This design was run with modified .lib files in place of the original ASAP7 PDK's. Gate delays, capacitances and power were changed (see the excerpt below), so these are not the results of the original ASAP7. The PDK's .lef, .gds and wire RC files are unchanged.

### src/rtl/thor2021_pkg.sv
// -----------------------------------------------------------------------------
// thor2021_pkg
// Shared types for the Thor2021 branch-resolution and branch-predictor blocks.
//   brres_state_t : branch-resolve control states
//   addr_t        : default-width instruction address
//   bpu_update_t  : predictor update record {pc, tkn}
// -----------------------------------------------------------------------------
package thor2021_pkg;

   localparam int unsigned ADDR_W = 32;
   localparam int unsigned DCNT_W = 4;   // drain window counter width (1..15)

   typedef enum logic [1:0] {
      IDLE,
      REDIR,
      DRAIN
   } brres_state_t;

   typedef logic [ADDR_W-1:0] addr_t;

   typedef struct packed {
      addr_t pc;
      logic  tkn;
   } bpu_update_t;

endpackage

### src/rtl/thor2021_perf_cnt.sv
// -----------------------------------------------------------------------------
// thor2021_perf_cnt
// Free-running performance counter: increments by one when en_i is high,
// wraps silently at 2^W.
//   clk_i  : clock
//   rst_ni : asynchronous active-low reset (clears count)
//   en_i   : count enable
//   cnt_o  : current count
// -----------------------------------------------------------------------------
module thor2021_perf_cnt #(
   parameter int unsigned W = 40
) (
   input  logic         clk_i,
   input  logic         rst_ni,
   input  logic         en_i,
   output logic [W-1:0] cnt_o
);

   always_ff @(posedge clk_i or negedge rst_ni) begin
      if (!rst_ni) begin
         cnt_o <= '0;
      end else if (en_i) begin
         cnt_o <= cnt_o + 1'b1;
      end
   end

endmodule

### src/rtl/thor2021_branch_resolve.sv
// -----------------------------------------------------------------------------
// thor2021_branch_resolve
// Branch-resolution stage behind the branch evaluator. Compares the resolved
// next PC with the PC fetch followed; on a mispredict it raises a held
// redirect to fetch, then squashes wrong-path instructions for DRAIN cycles.
// Every resolved branch produces a one-cycle predictor update record.
//   clk_i, rst_ni            : clock, asynchronous active-low reset
//   valid_i / ready_o        : instruction handshake
//   isbr_i                   : conditional branch (else pass-through)
//   takb_i, pc_i, tgt_i      : evaluator result, branch PC, taken target
//   ilen_i                   : instruction length (fall-through = pc + ilen)
//   pred_tkn_i, pred_pc_i    : fetch-time prediction / followed PC
//   redir_v_o, redir_pc_o,
//   redir_rdy_i              : redirect handshake towards fetch
//   squash_o                 : kill younger in-flight instructions
//   bpu_v_o, bpu_pc_o,
//   bpu_tkn_o                : predictor update strobe and record
//   nbr_o, nmis_o            : resolved-branch / mispredict counters
// -----------------------------------------------------------------------------
module thor2021_branch_resolve
   import thor2021_pkg::*;
#(
   parameter int unsigned AWID  = 32,
   parameter int unsigned DRAIN = 3,
   parameter int unsigned CNTW  = 40
) (
   input  logic            clk_i,
   input  logic            rst_ni,
   input  logic            valid_i,
   output logic            ready_o,
   input  logic            isbr_i,
   input  logic            takb_i,
   input  logic [AWID-1:0] pc_i,
   input  logic [AWID-1:0] tgt_i,
   input  logic [3:0]      ilen_i,
   input  logic            pred_tkn_i,
   input  logic [AWID-1:0] pred_pc_i,
   output logic            redir_v_o,
   output logic [AWID-1:0] redir_pc_o,
   input  logic            redir_rdy_i,
   output logic            squash_o,
   output logic            bpu_v_o,
   output logic [AWID-1:0] bpu_pc_o,
   output logic            bpu_tkn_o,
   output logic [CNTW-1:0] nbr_o,
   output logic [CNTW-1:0] nmis_o
);

   // The DRAIN parameter shadows the imported state literal, so the state is
   // always referenced with its package scope.
   brres_state_t      state_q, state_d;
   logic [DCNT_W-1:0] dcnt_q;
   logic [AWID-1:0]   fall;
   logic [AWID-1:0]   npc;
   logic              mis;
   logic              resolve;

   assign fall    = pc_i + AWID'(ilen_i);
   assign npc     = takb_i ? tgt_i : fall;
   assign mis     = (npc != pred_pc_i);
   // ready_o is 1 in IDLE, so a branch accept in IDLE is simply valid_i there.
   assign resolve = valid_i && isbr_i && (state_q == thor2021_pkg::IDLE);

   always_comb begin
      state_d   = state_q;
      ready_o   = 1'b1;
      redir_v_o = 1'b0;
      squash_o  = 1'b0;
      unique case (state_q)
         thor2021_pkg::IDLE: begin
            if (resolve && mis) state_d = thor2021_pkg::REDIR;
         end
         thor2021_pkg::REDIR: begin
            ready_o   = 1'b0;
            redir_v_o = 1'b1;
            squash_o  = 1'b1;
            if (redir_rdy_i) state_d = thor2021_pkg::DRAIN;
         end
         thor2021_pkg::DRAIN: begin
            squash_o = 1'b1;
            if (dcnt_q == DCNT_W'(1)) state_d = thor2021_pkg::IDLE;
         end
         default: state_d = thor2021_pkg::IDLE;
      endcase
   end

   always_ff @(posedge clk_i or negedge rst_ni) begin
      if (!rst_ni) begin
         state_q    <= thor2021_pkg::IDLE;
         dcnt_q     <= '0;
         redir_pc_o <= '0;
         bpu_v_o    <= 1'b0;
         bpu_pc_o   <= '0;
         bpu_tkn_o  <= 1'b0;
      end else begin
         state_q <= state_d;
         bpu_v_o <= resolve;
         if (resolve) begin
            bpu_pc_o  <= pc_i;
            bpu_tkn_o <= takb_i;
         end
         if (resolve && mis) begin
            redir_pc_o <= npc;
         end
         if ((state_q == thor2021_pkg::REDIR) && redir_rdy_i) begin
            dcnt_q <= DCNT_W'(DRAIN);
         end else if (state_q == thor2021_pkg::DRAIN) begin
            dcnt_q <= dcnt_q - 1'b1;
         end
      end
   end

   thor2021_perf_cnt #(.W(CNTW)) u_nbr (
      .clk_i  (clk_i),
      .rst_ni (rst_ni),
      .en_i   (resolve),
      .cnt_o  (nbr_o)
   );

   thor2021_perf_cnt #(.W(CNTW)) u_nmis (
      .clk_i  (clk_i),
      .rst_ni (rst_ni),
      .en_i   (resolve && mis),
      .cnt_o  (nmis_o)
   );

`ifndef SYNTHESIS
   // A direction error whose predicted PC agrees with the predicted direction
   // (and whose two candidate PCs differ) must be counted as a mispredict.
   a_dir_mis: assert property (@(posedge clk_i) disable iff (!rst_ni)
      (resolve && (pred_tkn_i != takb_i) && (tgt_i != fall) &&
       (pred_pc_i == (pred_tkn_i ? tgt_i : fall)))
      |=> (nmis_o == $past(nmis_o) + 1'b1));
`endif

endmodule

### config.mk
export PLATFORM = asap7
export DESIGN_NAME = thor2021_branch_resolve
export DESIGN_NICKNAME = d
export VERILOG_FILES = /design/src/rtl/thor2021_pkg.sv /design/src/rtl/thor2021_perf_cnt.sv /design/src/rtl/thor2021_branch_resolve.sv
export SDC_FILE = /design/constraint.sdc
export NUM_CORES = 1
export LEC_CHECK = 0
export BC_NLDM_LIB_FILES = /design/modified/asap7sc7p5t_AO_RVT_FF_nldm_211120.lib /design/modified/asap7sc7p5t_INVBUF_RVT_FF_nldm_220122.lib /design/modified/asap7sc7p5t_OA_RVT_FF_nldm_211120.lib /design/modified/asap7sc7p5t_SIMPLE_RVT_FF_nldm_211120.lib /design/modified/asap7sc7p5t_SEQ_RVT_FF_nldm_220123.lib
export BUFFER_PORTS_ARGS = -buffer_cell BUFx2_ASAP7_75t_R
export CORE_MARGIN = 1.2
export CORE_UTILIZATION = 46
export CORNER = BC
export CTS_CLUSTER_SIZE = 12
export DETAILED_ROUTE_END_ITERATION = 7
export GPL_ROUTABILITY_DRIVEN = 0
export PLACE_DENSITY = 0.68
export SYNTH_ARGS = -nofsm -noshare
export SYNTH_HDL_FRONTEND = slang
export SYNTH_SLANG_ARGS = --single-unit
### constraint.sdc
# times in ps, capacitances in fF
create_clock -name clk_i -period 450 [get_ports clk_i]
set_input_delay 112.5 -clock clk_i [delete_from_list [all_inputs] [get_ports clk_i]]
set_output_delay 112.5 -clock clk_i [all_outputs]
set_load 1 [all_outputs]
### asap7_excerpts/config.mk
# From asap7/config.mk (excerpt)
# The design's config.mk overrides what is set with ?=.
export DONT_USE_CELLS          = *x1p*_ASAP7* *xp*_ASAP7*
export DONT_USE_CELLS          += SDF* ICG*
export IO_PLACER_H             ?= M4
export IO_PLACER_V             ?= M5
export PLACE_DENSITY ?= 0.60
export MIN_ROUTING_LAYER       ?= M2
export MIN_CLK_ROUTING_LAYER   ?= M4
export MAX_ROUTING_LAYER       ?= M7
### asap7_excerpts/tech.lef
# From asap7/lef/asap7_tech_1x_201209.lef (excerpt)
LAYER M2
  TYPE ROUTING ;
  DIRECTION HORIZONTAL ;
  WIDTH 0.018 ;
  PITCH 0.045 0.036 ;
END M2
LAYER M3
  TYPE ROUTING ;
  DIRECTION VERTICAL ;
  PITCH 0.036 ;
  WIDTH 0.018 ;
END M3
LAYER M4
  TYPE ROUTING ;
  DIRECTION HORIZONTAL ;
  PITCH 0.048 ;
  WIDTH 0.024 ;
END M4
LAYER M5
  TYPE ROUTING ;
  DIRECTION VERTICAL ;
  PITCH 0.048 ;
  WIDTH 0.024 ;
END M5
LAYER M6
  TYPE ROUTING ;
  DIRECTION HORIZONTAL ;
  PITCH 0.064 ;
  WIDTH 0.032 ;
END M6
LAYER M7
  TYPE ROUTING ;
  DIRECTION VERTICAL ;
  PITCH 0.064 ;
  WIDTH 0.032 ;
  TYPE ROUTING ;
  DIRECTION VERTICAL ;
END M7
# From asap7/lef/asap7sc7p5t_28_R_1x_220121a.lef (excerpt)
SITE asap7sc7p5t
  CLASS CORE ;
  SIZE 0.054 BY 0.270 ;
END asap7sc7p5t
### asap7_excerpts/setRC.tcl
# From asap7/setRC.tcl (excerpt)
# kohm/um and fF/um, for estimates until the routed wires are extracted.
set_layer_rc -layer M2 -resistance 4.62311E-02 -capacitance 1.84542E-01
set_layer_rc -layer M3 -resistance 3.63251E-02 -capacitance 1.53955E-01
set_layer_rc -layer M4 -resistance 2.03083E-02 -capacitance 1.89434E-01
set_layer_rc -layer M5 -resistance 1.93005E-02 -capacitance 1.71593E-01
set_layer_rc -layer M6 -resistance 1.18619E-02 -capacitance 1.76146E-01
set_layer_rc -layer M7 -resistance 1.25311E-02 -capacitance 1.47030E-01
set_wire_rc -signal -resistance 3.23151E-02 -capacitance 1.73323E-01
set_wire_rc -clock -resistance 5.13971E-02 -capacitance 1.44549E-01
### asap7_excerpts/modified/cells.lib
/* Modified .lib (not the original ASAP7 values) */
/* An excerpt, not the whole library; the values are the modified ones that the flow read. It holds,
   for a selection of cell families, the type with the most instances after synthesis. It also
   covers part of the worst setup path after synthesis. Some of that path's arcs have their delay
   table, with only the index points near the path's slews and loads. Where several tables fit an
   arc's edges, the slowest sets its delay; tables that set no delay on this path are left out. The
   other tables are samples, cut to their first index points. Units and nominal conditions, the same
   in each file, are given once. Other cells, attributes and tables are omitted. */
/* /design/modified/asap7sc7p5t_AO_RVT_FF_nldm_211120.lib (modified) */
library (asap7sc7p5t_AO_RVT_FF_nldm_211120) {
  delay_model : table_lookup;
  capacitive_load_unit (1,ff);
  leakage_power_unit : "1pW";
  time_unit : "1ps";
  voltage_unit : "1V";
  nom_voltage : 0.77;
  lu_table_template (delay_template_7x7_x1) {
    variable_1 : input_net_transition;
    variable_2 : total_output_net_capacitance;
  }
  cell (AO21x1_ASAP7_75t_R) {
    area : 0.08748;
    leakage_power () {
      value : 50.0292;
    }
    pin (Y) {
      direction : output;
      function : "(A1 * A2) + (B)";
    }
    pin (A1) {
      direction : input;
      capacitance : 0.595208;
      rise_capacitance : 0.595208;
      fall_capacitance : 0.587133;
    }
    pin (A2) {
      direction : input;
      capacitance : 0.608806;
      rise_capacitance : 0.608806;
      fall_capacitance : 0.608641;
    }
    pin (B) {
      direction : input;
      capacitance : 0.609084;
      rise_capacitance : 0.601745;
      fall_capacitance : 0.609084;
    }
  }
  cell (AO221x1_ASAP7_75t_R) {
    area : 0.1458;
    pin (Y) {
      direction : output;
      function : "(A1 * A2) + (B1 * B2) + (C)";
      timing () {
        related_pin : "A1";
        timing_sense : positive_unate;
        timing_type : combinational;
        when : "(A2 * B1 * !B2 * !C)";
        cell_fall (delay_template_7x7_x1) {
          index_1 ("10, 20");
          index_2 ("0.72, 1.44, 2.88");
          values ( \
            "14.9948, 16.7774, 19.7562", \
            "16.1704, 17.9472, 20.9167" \
          );
        }
      }
    }
    pin (A1) {
      direction : input;
      capacitance : 0.503422;
      rise_capacitance : 0.496205;
      fall_capacitance : 0.503422;
    }
    pin (A2) {
      direction : input;
      capacitance : 0.470604;
      rise_capacitance : 0.467873;
      fall_capacitance : 0.470604;
    }
    pin (B1) {
      direction : input;
      capacitance : 0.547618;
      rise_capacitance : 0.547604;
      fall_capacitance : 0.547618;
    }
    pin (B2) {
      direction : input;
      capacitance : 0.516083;
      rise_capacitance : 0.516083;
      fall_capacitance : 0.511211;
    }
    pin (C) {
      direction : input;
      capacitance : 0.513036;
      rise_capacitance : 0.50562;
      fall_capacitance : 0.513036;
    }
  }
}
/* /design/modified/asap7sc7p5t_INVBUF_RVT_FF_nldm_220122.lib (modified) */
library (asap7sc7p5t_INVBUF_RVT_FF_nldm_211120) {
  lu_table_template (delay_template_7x7_x1) {
    variable_1 : input_net_transition;
    variable_2 : total_output_net_capacitance;
  }
  power_lut_template (power_template_7x7_x1) {
    variable_1 : input_transition_time;
    variable_2 : total_output_net_capacitance;
  }
  cell (BUFx2_ASAP7_75t_R) {
    area : 0.0729;
    leakage_power () {
      value : 71.3225;
    }
    pin (Y) {
      direction : output;
      function : "A";
    }
    pin (A) {
      direction : input;
      capacitance : 0.657828;
      rise_capacitance : 0.657828;
      fall_capacitance : 0.657445;
    }
  }
  cell (BUFx4f_ASAP7_75t_R) {
    area : 0.11664;
    pin (Y) {
      direction : output;
      function : "A";
      timing () {
        related_pin : "A";
        timing_sense : positive_unate;
        timing_type : combinational;
        cell_fall (delay_template_7x7_x1) {
          index_1 ("5, 10");
          index_2 ("2.88, 5.76, 11.52, 23.04");
          values ( \
            "10.1271, 11.8549, 14.8368, 20.3355", \
            "11.4592, 13.1913, 16.1677, 21.6772" \
          );
        }
      }
    }
    pin (A) {
      direction : input;
      capacitance : 1.24254;
      rise_capacitance : 1.24254;
      fall_capacitance : 1.2419;
    }
  }
  cell (INVx1_ASAP7_75t_R) {
    area : 0.04374;
    leakage_power () {
      value : 19.5697;
    }
    pin (Y) {
      direction : output;
      function : "!A";
      timing () {
        related_pin : "A";
        timing_sense : negative_unate;
        timing_type : combinational;
        cell_rise (delay_template_7x7_x1) {
          index_1 ("5, 10, 20");
          index_2 ("0.72, 1.44, 2.88");
          values ( \
            "3.60364, 4.97388, 7.65702", \
            "4.62915, 6.14069, 8.81174", \
            "6.08044, 8.08822, 11.252" \
          );
        }
      }
      internal_power () {
        related_pin : "A";
        rise_power (power_template_7x7_x1) {
          index_1 ("5, 10");
          index_2 ("0.72, 1.44, 2.88");
          values ( \
            "0.245099, 0.252429, 0.258444", \
            "0.235988, 0.2404, 0.244865" \
          );
        }
      }
    }
    pin (A) {
      direction : input;
      capacitance : 0.574321;
      rise_capacitance : 0.57429;
      fall_capacitance : 0.574321;
    }
  }
}
/* /design/modified/asap7sc7p5t_OA_RVT_FF_nldm_211120.lib (modified) */
library (asap7sc7p5t_OA_RVT_FF_nldm_211120) {
  lu_table_template (delay_template_7x7_x1) {
    variable_1 : input_net_transition;
    variable_2 : total_output_net_capacitance;
  }
  cell (OA21x2_ASAP7_75t_R) {
    area : 0.10206;
    leakage_power () {
      value : 103.002;
    }
    pin (Y) {
      direction : output;
      function : "(A1 * B) + (A2 * B)";
      timing () {
        related_pin : "B";
        timing_sense : positive_unate;
        timing_type : combinational;
        when : "(A1 * !A2)";
        cell_rise (delay_template_7x7_x1) {
          index_1 ("5, 10");
          index_2 ("1.44, 2.88");
          values ( \
            "9.57015, 11.0752", \
            "10.1118, 11.6159" \
          );
        }
      }
    }
    pin (A1) {
      direction : input;
      capacitance : 0.69256;
      rise_capacitance : 0.683334;
      fall_capacitance : 0.69256;
    }
    pin (A2) {
      direction : input;
      capacitance : 0.726309;
      rise_capacitance : 0.726309;
      fall_capacitance : 0.726232;
    }
    pin (B) {
      direction : input;
      capacitance : 0.71268;
      rise_capacitance : 0.71268;
      fall_capacitance : 0.704762;
    }
  }
}
/* /design/modified/asap7sc7p5t_SIMPLE_RVT_FF_nldm_211120.lib (modified) */
library (asap7sc7p5t_SIMPLE_RVT_FF_nldm_250407) {
  lu_table_template (delay_template_7x7) {
    variable_1 : input_net_transition;
    variable_2 : total_output_net_capacitance;
  }
  power_lut_template (power_template_7x7) {
    variable_1 : input_transition_time;
    variable_2 : total_output_net_capacitance;
  }
  cell (AND2x2_ASAP7_75t_R) {
    area : 0.08748;
    pin (Y) {
      direction : output;
      function : "(A * B)";
      timing () {
        related_pin : "A";
        timing_sense : positive_unate;
        timing_type : combinational;
        cell_rise (delay_template_7x7) {
          index_1 ("5, 10");
          index_2 ("2.88, 5.76");
          values ( \
            "11.1605, 13.9751", \
            "11.795, 14.6058" \
          );
        }
      }
    }
    pin (A) {
      direction : input;
      capacitance : 0.520285;
      rise_capacitance : 0.520285;
      fall_capacitance : 0.509897;
    }
    pin (B) {
      direction : input;
      capacitance : 0.53085;
      rise_capacitance : 0.530048;
      fall_capacitance : 0.53085;
    }
  }
  cell (AND3x1_ASAP7_75t_R) {
    area : 0.08748;
    cell_leakage_power : 42.5583;
    leakage_power () {
      value : 42.5583;
    }
    pin (Y) {
      direction : output;
      function : "(A * B * C)";
    }
    pin (A) {
      direction : input;
      capacitance : 0.601056;
      rise_capacitance : 0.600228;
      fall_capacitance : 0.601056;
    }
    pin (B) {
      direction : input;
      capacitance : 0.563451;
      rise_capacitance : 0.563451;
      fall_capacitance : 0.553174;
    }
    pin (C) {
      direction : input;
      capacitance : 0.593784;
      rise_capacitance : 0.593784;
      fall_capacitance : 0.5828;
    }
  }
  cell (FAx1_ASAP7_75t_R) {
    area : 0.20412;
    pin (CON) {
      direction : output;
      function : "(!A * !B) + (!A * !CI) + (!B * !CI)";
      timing () {
        related_pin : "CI";
        timing_sense : negative_unate;
        timing_type : combinational;
        when : "(A * !B)";
        cell_fall (delay_template_7x7) {
          index_1 ("5, 10");
          index_2 ("2.88, 5.76");
          values ( \
            "13.9852, 22.2148", \
            "15.036, 23.2829" \
          );
        }
      }
    }
    pin (SN) {
      direction : output;
      function : "(A * B * !CI) + (A * !B * CI) + (!A * B * CI) + (!A * !B * !CI)";
    }
    pin (A) {
      direction : input;
      capacitance : 2.47237;
      rise_capacitance : 2.47237;
      fall_capacitance : 2.47009;
    }
    pin (B) {
      direction : input;
      capacitance : 2.7128;
      rise_capacitance : 2.70884;
      fall_capacitance : 2.7128;
    }
    pin (CI) {
      direction : input;
      capacitance : 1.99806;
      rise_capacitance : 1.99534;
      fall_capacitance : 1.99806;
    }
  }
  cell (MAJx2_ASAP7_75t_R) {
    area : 0.13122;
    cell_leakage_power : 92.6681;
    leakage_power () {
      value : 92.6681;
    }
    pin (Y) {
      direction : output;
      function : "(A * B) + (A * C) + (B * C)";
    }
    pin (A) {
      direction : input;
      capacitance : 0.798708;
      rise_capacitance : 0.798708;
      fall_capacitance : 0.798337;
    }
    pin (B) {
      direction : input;
      capacitance : 1.51335;
      rise_capacitance : 1.49998;
      fall_capacitance : 1.51335;
    }
    pin (C) {
      direction : input;
      capacitance : 1.30324;
      rise_capacitance : 1.30016;
      fall_capacitance : 1.30324;
    }
  }
  cell (NAND2x1_ASAP7_75t_R) {
    area : 0.08748;
    cell_leakage_power : 48.9253;
    leakage_power () {
      value : 48.9253;
    }
    pin (Y) {
      direction : output;
      function : "(!A) + (!B)";
      timing () {
        related_pin : "B";
        timing_sense : negative_unate;
        timing_type : combinational;
        cell_rise (delay_template_7x7) {
          index_1 ("10, 20, 40");
          index_2 ("0.72, 1.44");
          values ( \
            "5.30663, 6.74315", \
            "6.83142, 8.7312", \
            "9.0642, 11.5532" \
          );
        }
      }
    }
    pin (A) {
      direction : input;
      capacitance : 1.33794;
      rise_capacitance : 1.33794;
      fall_capacitance : 1.29618;
    }
    pin (B) {
      direction : input;
      capacitance : 1.33988;
      rise_capacitance : 1.33789;
      fall_capacitance : 1.33988;
    }
  }
  cell (NOR2x1_ASAP7_75t_R) {
    area : 0.08748;
    cell_leakage_power : 47.7078;
    leakage_power () {
      value : 47.7078;
    }
    pin (Y) {
      direction : output;
      function : "(!A * !B)";
      timing () {
        related_pin : "A";
        timing_sense : negative_unate;
        timing_type : combinational;
        cell_rise (delay_template_7x7) {
          index_1 ("5, 10");
          index_2 ("0.72, 1.44");
          values ( \
            "5.07968, 6.49394", \
            "5.9921, 7.4515" \
          );
        }
      }
    }
    pin (A) {
      direction : input;
      capacitance : 1.11123;
      rise_capacitance : 1.07381;
      fall_capacitance : 1.11123;
    }
    pin (B) {
      direction : input;
      capacitance : 1.12627;
      rise_capacitance : 1.12627;
      fall_capacitance : 1.12427;
    }
  }
  cell (OR3x1_ASAP7_75t_R) {
    area : 0.08748;
    cell_leakage_power : 78.6312;
    leakage_power () {
      value : 78.6312;
    }
    pin (Y) {
      direction : output;
      function : "(A) + (B) + (C)";
    }
    pin (A) {
      direction : input;
      capacitance : 0.634084;
      rise_capacitance : 0.634084;
      fall_capacitance : 0.632893;
    }
    pin (B) {
      direction : input;
      capacitance : 0.594791;
      rise_capacitance : 0.583416;
      fall_capacitance : 0.594791;
    }
    pin (C) {
      direction : input;
      capacitance : 0.62688;
      rise_capacitance : 0.614168;
      fall_capacitance : 0.62688;
    }
  }
  cell (OR5x1_ASAP7_75t_R) {
    area : 0.11664;
    pin (Y) {
      direction : output;
      function : "(A) + (B) + (C) + (D) + (E)";
      timing () {
        related_pin : "E";
        timing_sense : positive_unate;
        timing_type : combinational;
        cell_fall (delay_template_7x7) {
          index_1 ("5, 10");
          index_2 ("0.72, 1.44");
          values ( \
            "21.7407, 23.9315", \
            "22.3173, 24.5027" \
          );
        }
      }
    }
    pin (A) {
      direction : input;
      capacitance : 0.55032;
      rise_capacitance : 0.55032;
      fall_capacitance : 0.548473;
    }
    pin (B) {
      direction : input;
      capacitance : 0.506804;
      rise_capacitance : 0.495751;
      fall_capacitance : 0.506804;
    }
    pin (C) {
      direction : input;
      capacitance : 0.50486;
      rise_capacitance : 0.493271;
      fall_capacitance : 0.50486;
    }
    pin (D) {
      direction : input;
      capacitance : 0.505254;
      rise_capacitance : 0.492765;
      fall_capacitance : 0.505254;
    }
    pin (E) {
      direction : input;
      capacitance : 0.5448;
      rise_capacitance : 0.531515;
      fall_capacitance : 0.5448;
    }
  }
  cell (TIEHIx1_ASAP7_75t_R) {
    area : 0.04374;
    cell_leakage_power : 1.04646;
    leakage_power () {
      value : 1.04646;
    }
    pin (H) {
      direction : output;
      function : "1";
    }
  }
  cell (XNOR2x2_ASAP7_75t_R) {
    area : 0.16038;
    cell_leakage_power : 171.345;
    leakage_power () {
      value : 171.345;
    }
    pin (Y) {
      direction : output;
      function : "(A * B) + (!A * !B)";
      timing () {
        related_pin : "A";
        timing_sense : non_unate;
        timing_type : combinational;
        cell_rise (delay_template_7x7) {
          index_1 ("5, 10, 20");
          index_2 ("1.44, 2.88, 5.76");
          values ( \
            "20.1132, 22.3126, 26.2613", \
            "21.234, 23.4386, 27.3833", \
            "23.1955, 25.3973, 29.3522" \
          );
        }
      }
      internal_power () {
        related_pin : "B";
        rise_power (power_template_7x7) {
          index_1 ("5, 10");
          index_2 ("1.44, 2.88, 5.76");
          values ( \
            "1.14032, 1.15832, 1.17359", \
            "1.12943, 1.14635, 1.16255" \
          );
        }
      }
    }
    pin (A) {
      direction : input;
      capacitance : 0.995661;
      rise_capacitance : 0.989764;
      fall_capacitance : 0.995661;
    }
    pin (B) {
      direction : input;
      capacitance : 0.933193;
      rise_capacitance : 0.933193;
      fall_capacitance : 0.84476;
    }
  }
}
/* /design/modified/asap7sc7p5t_SEQ_RVT_FF_nldm_220123.lib (modified) */
library (asap7sc7p5t_SEQ_RVT_FF_nldm_220123) {
  lu_table_template (delay_template_7x7) {
    variable_1 : input_net_transition;
    variable_2 : total_output_net_capacitance;
  }
  power_lut_template (passive_power_template_7x1) {
    variable_1 : input_transition_time;
  }
  cell (DFFASRHQNx1_ASAP7_75t_R) {
    area : 0.37908;
    leakage_power () {
      value : 154.444;
    }
    pin (QN) {
      direction : output;
      function : "IQN";
      timing () {
        related_pin : "CLK";
        timing_sense : non_unate;
        timing_type : rising_edge;
        cell_rise (delay_template_7x7) {
          index_1 ("5, 10");
          index_2 ("0.72, 1.44");
          values ( \
            "21.7969, 23.8807", \
            "22.6908, 24.7806" \
          );
        }
      }
    }
    pin (CLK) {
      direction : input;
      capacitance : 0.4629;
      rise_capacitance : 0.4629;
      fall_capacitance : 0.462721;
      internal_power () {
        when : "(!D * !RESETN * !SETN * !QN)";
        rise_power (passive_power_template_7x1) {
          index_1 ("5, 10, 20");
          values ( \
            "0.40809, 0.402185, 0.396466" \
          );
        }
      }
    }
    pin (D) {
      direction : input;
      capacitance : 0.573555;
      rise_capacitance : 0.573555;
      fall_capacitance : 0.57087;
    }
    pin (RESETN) {
      direction : input;
      capacitance : 0.738676;
      rise_capacitance : 0.738676;
      fall_capacitance : 0.736279;
    }
    pin (SETN) {
      direction : input;
      capacitance : 1.0713;
      rise_capacitance : 1.06914;
      fall_capacitance : 1.0713;
    }
    ff (IQN,IQNN) {
      clear : "!SETN";
      clocked_on : "CLK";
      next_state : "!D";
      preset : "!RESETN";
    }
  }
}
(results with the modified .lib)
# Yosys cells after proc, flatten, opt, wreduce, memory -nomap -nowiden
# Index checks and enable logic that the tools add are counted.
# Widths: inputs -> output; s select.
op_classes:
  addsub: 4
  multipliers: 0
  n_div: 0
  order_cmp: 0
  n_eq_ne: 7
  shifts: 0
  muxes: 10
  n_bitwise: 0
  n_reduce_logical: 8
ops:
  columns: ["cell", "count"]
  rows:
  - ["$add 40x1->40 const B", 2]
  - ["$add 32x4->32", 1]
  - ["$mux 32", 1]
  - ["$ne 32x32->1", 1]
  - ["$mux 4", 2]
  - ["$mux 2", 3]
  - ["$pmux 2 s3", 1]
  - ["$eq 4x1->1 const B", 1]
  - ["$logic_and 1x1->1", 4]
  - ["$ne 2x2->1 const B", 2]
  - ["$sub 4x1->4 const B", 1]
  - ["$mux 1", 3]
  - ["$reduce_and 3->1", 1]
  - ["$eq 2x1->1 const B", 1]
  - ["$eq 2x2->1 const B", 1]
  - ["$logic_not 2->1", 1]
  - ["$ne 2x1->1 const B", 1]
  - ["$reduce_bool 2->1", 1]
  - ["$reduce_or 2->1", 1]
totals:
  reg_bits: 152
  latchBits: 0
  ram_bits: 0
  mem_bits_ro: 0
  elab_cells: 37
  memories: 0

# Depth between registers and ports, before layout
logic_depth:
  ltp_word: 6
  depth_mapped: 15
  mapped_depth_nobuf: 13

# Modules after synthesis
# From an unflattened synthesis, not the netlist that was laid out.
hier_totals:
  cells_unflattened: 1397
  hier_area_um2: 182.337
by_module_without_submodules:
  columns: ["module", "instances", "cells_each", "area_per_inst_um2"]
  rows:
  - ["thor2021_branch_resolve", 1, 1001, 121.247]
  - ["thor2021_perf_cnt", 2, 198, 30.545]

# Least setup slack after synthesis
# OpenSTA, ideal clock, no wires.
synth_timing:
  path_type: "input to register"
  start: "input ilen_i[0]"
  end: "register redir_pc_o[17]"
  t_arrival_ps: 353.5
  required_time_ps: 441.5
  slack_ps: 88.0
  path_stages: 15
  path_buffers: 3
  cell_sequence: "AND2x2 -> FAx1 -> OA21x2 -> BUFx4f -> OR3x1 -> AO221x1 -> OR5x1 -> OR5x1 -> OR5x1 -> OR4x1 -> AND2x2 -> BUFx3 -> BUFx3 -> NAND2x1 -> OA21x2"
synth_between:
  elab_chain_len: 4
synth_rtl:
  columns: ["element", "line_no", "text"]
  rows:
  - ["start: declaration", "thor2021_branch_resolve.sv:35", "input logic [3:0] ilen_i,"]
  - ["$add 32x4->32 (*)", "thor2021_branch_resolve.sv:58", "assign fall = pc_i + AWID'(ilen_i);"]
  - ["$mux 32 (*)", "thor2021_branch_resolve.sv:59", "assign npc = takb_i ? tgt_i : fall;"]
  - ["$ne 32x32->1", "thor2021_branch_resolve.sv:60", "assign mis = (npc != pred_pc_i);"]
  - ["$logic_and 1x1->1", "thor2021_branch_resolve.sv:102", "if (resolve && mis) begin"]
  - ["end signal: assignment", "thor2021_branch_resolve.sv:103", "redir_pc_o <= npc;"]
  - ["end: declaration", "thor2021_branch_resolve.sv:39", "output logic [AWID-1:0] redir_pc_o,"]
# Mark *: on every way between the ends. The rest lies on a longest branch, timed or not.
# A chain may end at the register's enable or synchronous reset.

# Final worst setup path
layout_timing:
  start: "input pc_i[0]"
  end: "register redir_pc_o[30]"
layout_between:
  elab_chain_len: 4
layout_rtl:
  columns: ["element", "line_no", "text"]
  rows:
  - ["start: declaration", "thor2021_branch_resolve.sv:33", "input logic [AWID-1:0] pc_i,"]
  - ["$add 32x4->32 (*)", "thor2021_branch_resolve.sv:58", null]
  - ["$mux 32 (*)", "thor2021_branch_resolve.sv:59", null]
  - ["$ne 32x32->1", "thor2021_branch_resolve.sv:60", null]
  - ["$logic_and 1x1->1", "thor2021_branch_resolve.sv:102", null]
# Marks and branches as above.

# Use of the excerpt's cells after synthesis
synth_cells_by_type:
  columns: ["cell", "count", "area_um2"]
  rows:
  - ["INVx1", 201, 8.792]
  - ["DFFASRHQNx1", 152, 57.620]
  - ["XNOR2x2", 67, 10.745]
  - ["AND3x1", 65, 5.686]
  - ["AND2x2", 61, 5.336]
  - ["AO21x1", 60, 5.249]
  - ["OR3x1", 53, 4.636]
  - ["NAND2x1", 42, 3.674]
  - ["OA21x2", 38, 3.878]
  - ["BUFx2", 38, 2.770]
  - ["NOR2x1", 26, 2.274]
  - ["OR5x1", 18, 2.100]
  - ["AO221x1", 8, 1.166]
  - ["MAJx2", 3, 0.394]
  - ["BUFx4f", 2, 0.233]
  - ["FAx1", 1, 0.204]
  - ["TIEHIx1", 1, 0.044]
  - ["types not in the excerpt (28)", 204, 26.667]
  - ["total", 1040, 141.470]

# Slew, load and delay along the worst setup path after synthesis
# OpenSTA, ideal clock, no wires.
synth_path_start:
  path_type: "input to register"
  input_arrival_ps: 112.5
synth_path_arcs:
  columns: ["cell", "pins", "edges", "in_slew_ps", "load_fF", "arc_delay_ps"]
  rows:
  - ["AND2x2", "A to Y", "rise to rise", 0.0, 3.30, 10.9]
  - ["FAx1", "CI to CON", "rise to fall", 9.0, 3.63, 17.0]
  - ["OA21x2", "A1 to Y", "fall to fall", 29.8, 1.24, 12.8]
  - ["BUFx4f", "A to Y", "fall to fall", 4.8, 7.19, 12.5]
  - ["OR3x1", "A to Y", "fall to fall", 9.7, 4.33, 20.5]
  - ["AO221x1", "A1 to Y", "fall to fall", 17.9, 0.51, 15.4]
  - ["OR5x1", "D to Y", "fall to fall", 5.4, 0.54, 20.9]
  - ["OR5x1", "E to Y", "fall to fall", 7.2, 0.54, 21.5]
  - ["OR5x1", "E to Y", "fall to fall", 7.2, 0.61, 21.7]
  - ["OR4x1", "D to Y", "fall to fall", 7.4, 4.64, 26.4]
  - ["AND2x2", "B to Y", "fall to fall", 20.0, 2.98, 13.7]
  - ["BUFx3", "A to Y", "fall to fall", 7.2, 5.88, 13.7]
  - ["BUFx3", "A to Y", "fall to fall", 10.2, 12.17, 18.6]
  - ["NAND2x1", "B to Y", "fall to rise", 18.2, 0.71, 6.5]
  - ["OA21x2", "B to Y", "rise to rise", 7.8, 0.57, 9.0]
synth_capture:
  t_arrival_ps: 353.5
  required_time_ps: 441.5
  slack_ps: 88.0

(results with the modified .lib)
==> results.json <==
{
  "drc": 0,
  "routed_wl_microns": 3476,
  "cp.required_ps": 495,
  "synth.distinct_cells": 45,
  "clockBufferDepth": 2,
  "grt_remaining_overflow": 0,
  "setup.worst_path.end_class": "flop",
  "fmax_mhz": 2691,
  "synth_compound_area_share_pct": 14.13,
  "maxCapViolCount": 0,
  "post-dp-hpwl_microns": 2733,
  "status": "finished, final reports clean",
  "syn_to_final_growth_pct": 22.39,
  "power_density_mw_per_mm2": 12980,
  "power.leakage_nw": 79.47,
  "setup_viol": 0,
  "crit_fanout": 23,
  "cts_max_level": 4,
  "clock_skew_ps": 4.513,
  "ir_drop_v": 0.003873,
  "whs_ps": 23.36,
  "postSynthCellCount": 1040,
  "arrival_ps": 416,
  "die_w_microns": 19.94,
  "die_h_microns": 19.94,
  "grt_util_all_layers_pct": 10.57,
  "post-layout-total-power_w": 0.002247,
  "ios": 256,
  "drt_pass1_iterations": 3,
  "fp-row-count": 64,
  "yosys.area_share.adder_pct": 0.4225,
  "fillers": 1695,
  "drt_iter0_markers": 300,
  "period_minus_slack_ps": 371.6,
  "rsz0062_at_grt": "false",
  "numCtsBuffers": 17,
  "hold_violations": 0,
  "clk_latency_ps": 53,
  "post_synth_xor_area_fraction_pct": 11.16,
  "final_max_slew_viol_count": 0,
  "synth_seq_cells": 152,
  "clk_pin_slew_ps": 9,
  "synthSimpleGateAreaFrac_pct": 24.61,
  "antenna_cells": 0,
  "tightest_slew_ps": 170.8,
  "cts_hold_buf": 0,
  "initial_utilization_pct": 46.94,
  "vias": 10823,
  "relSlewSlack_pct": 46.63,
  "wl_m2_microns": 1224,
  "m4WireLength_microns": 448,
  "synthArstFlopShare_pct": 100.0,
  "core_sq_um": 301.4,
  "dieArea_sq_um": 397.4,
  "wl_per_cell_microns": 2.217,
  "crit_family": "simple AND/OR/NAND/NOR gates",
  "vias_per_cell": 6.902,
  "tns_ps": 0,
  "grt_max_degree": 66,
  "wl_m3_microns": 1645,
  "yosysWarnings": 1,
  "cts_setup_buffers": 0,
  "post_cts_resized": 0,
  "synthFlopType": "DFFASRHQNx1",
  "critPathMaxStageDelay_ps": 32,
  "nets": 1535,
  "drive_above_1_share_pct": 37.50,
  "crit_type": "primary input to flop",
  "grt_pass1_vias": 9961,
  "finalCritPeriodShare_pct": 82.58,
  "crit_chain": "BUFx2 -> AND2x2 -> FAx1 -> OAI21x1 -> AND2x2 -> OA211x2 -> OR4x1 -> OR5x1 -> OR5x1 -> OR4x1 -> BUFx3 -> NAND2x2 -> BUFx3 -> AOI211x1 -> AO21x1",
  "ctsRootBufferMaster": "BUFx4",
  "hold_class": "flop to flop",
  "worstSetupStartpointType": "primary input",
  "utilization_pct": 57.45,
  "path_buf_inv": 3,
  "critPathSlowestCell": "OAI21x1",
  "synth_comb_area_leader": "simple AND/OR/NAND/NOR gates",
  "synth.yosys.seq_area_share_pct": 40.73,
  "antenna_left": 0,
  "cts_tree": "built",
  "syn_area_sq_um": 141.5,
  "multiInputGateArea_sq_um": 71.19,
  "regArea_sq_um": 57.62,
  "clock-sinks": 152,
  "grt_pass1_wl_microns": 5274,
  "portBuffers": 254,
  "syn_area_per_cell_sq_um": 0.1360
}
==> power by group <==
part	switching, W	leakage (nW)	total, W	internal [W]
combinational	0.000369	61.6	0.000827	0.000458
sequential	0.0000868	14.3	0.000925	0.000838
clock	0.000211	3.57	0.000496	0.000285
total	0.000667	79.5	0.00225	0.00158
==> final cells by class <==
cell class / count / share of cell area, %
clock inverters: 10 / 0.7999
tie cells: 152 / 3.840
inverters: 202 / 5.111
flip-flops and latches: 152 / 33.28
well taps: 128 / 2.156
repair buffers: 265 / 11.38
clock buffers: 22 / 2.316
multi-input cells: 637 / 41.12
==> worst paths after layout <==
check                                     start                to  slack (ps)  depth (start not counted)
max in group asynchronous                rst_ni         bpu_tkn_o         271                          2
worst min-delay path             redir_pc_o[24]    redir_pc_o[24]          23                          1
min in group asynchronous                rst_ni  u_nmis.cnt_o[15]          88                          1
worst min register to register   redir_pc_o[24]    redir_pc_o[24]          23                          1
worst max register to register  u_nmis.cnt_o[4]  u_nmis.cnt_o[36]         178                         11
worst max-delay path                    pc_i[0]    redir_pc_o[30]          78                         15
==> state kept, by name (all words and copies together), names as in the netlist <==
signal,flops
bpu_pc_o,32
u_nmis.cnt_o,40
bpu_v_o,1
bpu_tkn_o,1
dcnt_q,4
state_q,2
redir_pc_o,32
u_nbr.cnt_o,40
==> cells in the final DEF (no fill, tap or decap), drive strengths merged, types with 3 or more instances in the layout <==
| master | Yosys | routed |
|---|---|---|
| BUF | 48 | 287 |
| INV | 202 | 210 |
| DFFASRHQN | 152 | 152 |
| TIEHI | 1 | 152 |
| XNOR2 | 83 | 83 |
| AND3 | 65 | 65 |
| AND2 | 61 | 61 |
| AO21 | 60 | 60 |
| OR3 | 54 | 54 |
| NAND2 | 43 | 43 |
| OA21 | 38 | 38 |
| AND4 | 31 | 31 |
| NOR2 | 26 | 26 |
| OR4 | 24 | 24 |
| OA211 | 20 | 20 |
| OR5 | 18 | 18 |
| OR2 | 18 | 18 |
| XOR2 | 14 | 14 |
| AND5 | 14 | 14 |
| OA31 | 10 | 10 |
| NAND3 | 9 | 9 |
| AO221 | 8 | 8 |
| AOI21 | 8 | 8 |
| OAI21 | 8 | 8 |
| AOI22 | 5 | 5 |
| AO31 | 4 | 4 |
| MAJ | 3 | 3 |
| AOI211 | 3 | 3 |
==> synth_stat cells (13+ instances only) <==
master	count	area share [%]
NAND2x1	42	2.6
OR4x1	22	1.6
OA21x2	38	2.7
DFFASRHQNx1	152	41
BUFx2	38	2.0
NOR2x1	26	1.6
INVx1	201	6.2
OR5x1	18	1.5
AND5x1	13	1.1
XOR2x2	14	1.6
AO21x1	60	3.7
OA211x2	20	1.6
OR3x1	53	3.3
XNOR2x2	67	7.6
AND4x1	30	2.2
AND2x2	61	3.8
AND3x1	65	4.0
OR2x2	17	1.1
XNOR2x1	16	2.0
==> per-stage QoR <==
stage	cells	cell area [sq um]	worst slack [ps]
CTS	1568	173.2	85.32
global placement	1536	167.8	33.83
floorplan	1191	148.1	87.98
detailed placement	1536	167.8	33.87
global route	1568	173.2	71.56
finish	1568	173.2	78.39
==> kinds of logic after synthesis <==
kind of cell,after synthesis
buf+inv,250
other cells,1
flops,152
simple gates,365
fa+ha+maj,4
compound gates,171
xor+xnor,97
==> routing by layer <==
metal	vias up	track usage [%]	share of wire, %
M1	4057	-	-
M2	5944	22.41	35
M3	677	21.09	47
M4	145	5.584	13
M5	0	2.792	4.5
M6	0	0	0
M7	-	0	0
==> worst register-to-register path, stage by stage, from the launching register on <==
cell	delay (ps)
DFFASRHQNx1	28
OR5x1	27
OR5x1	27
OR5x1	28
OR4x1	21
OR4x1	20
OR2x2	12
OR4x1	20
OR2x2	14
OR4x1	30
OR3x4	26
XNOR2x1	10
(Power assumes the default switching activity.)
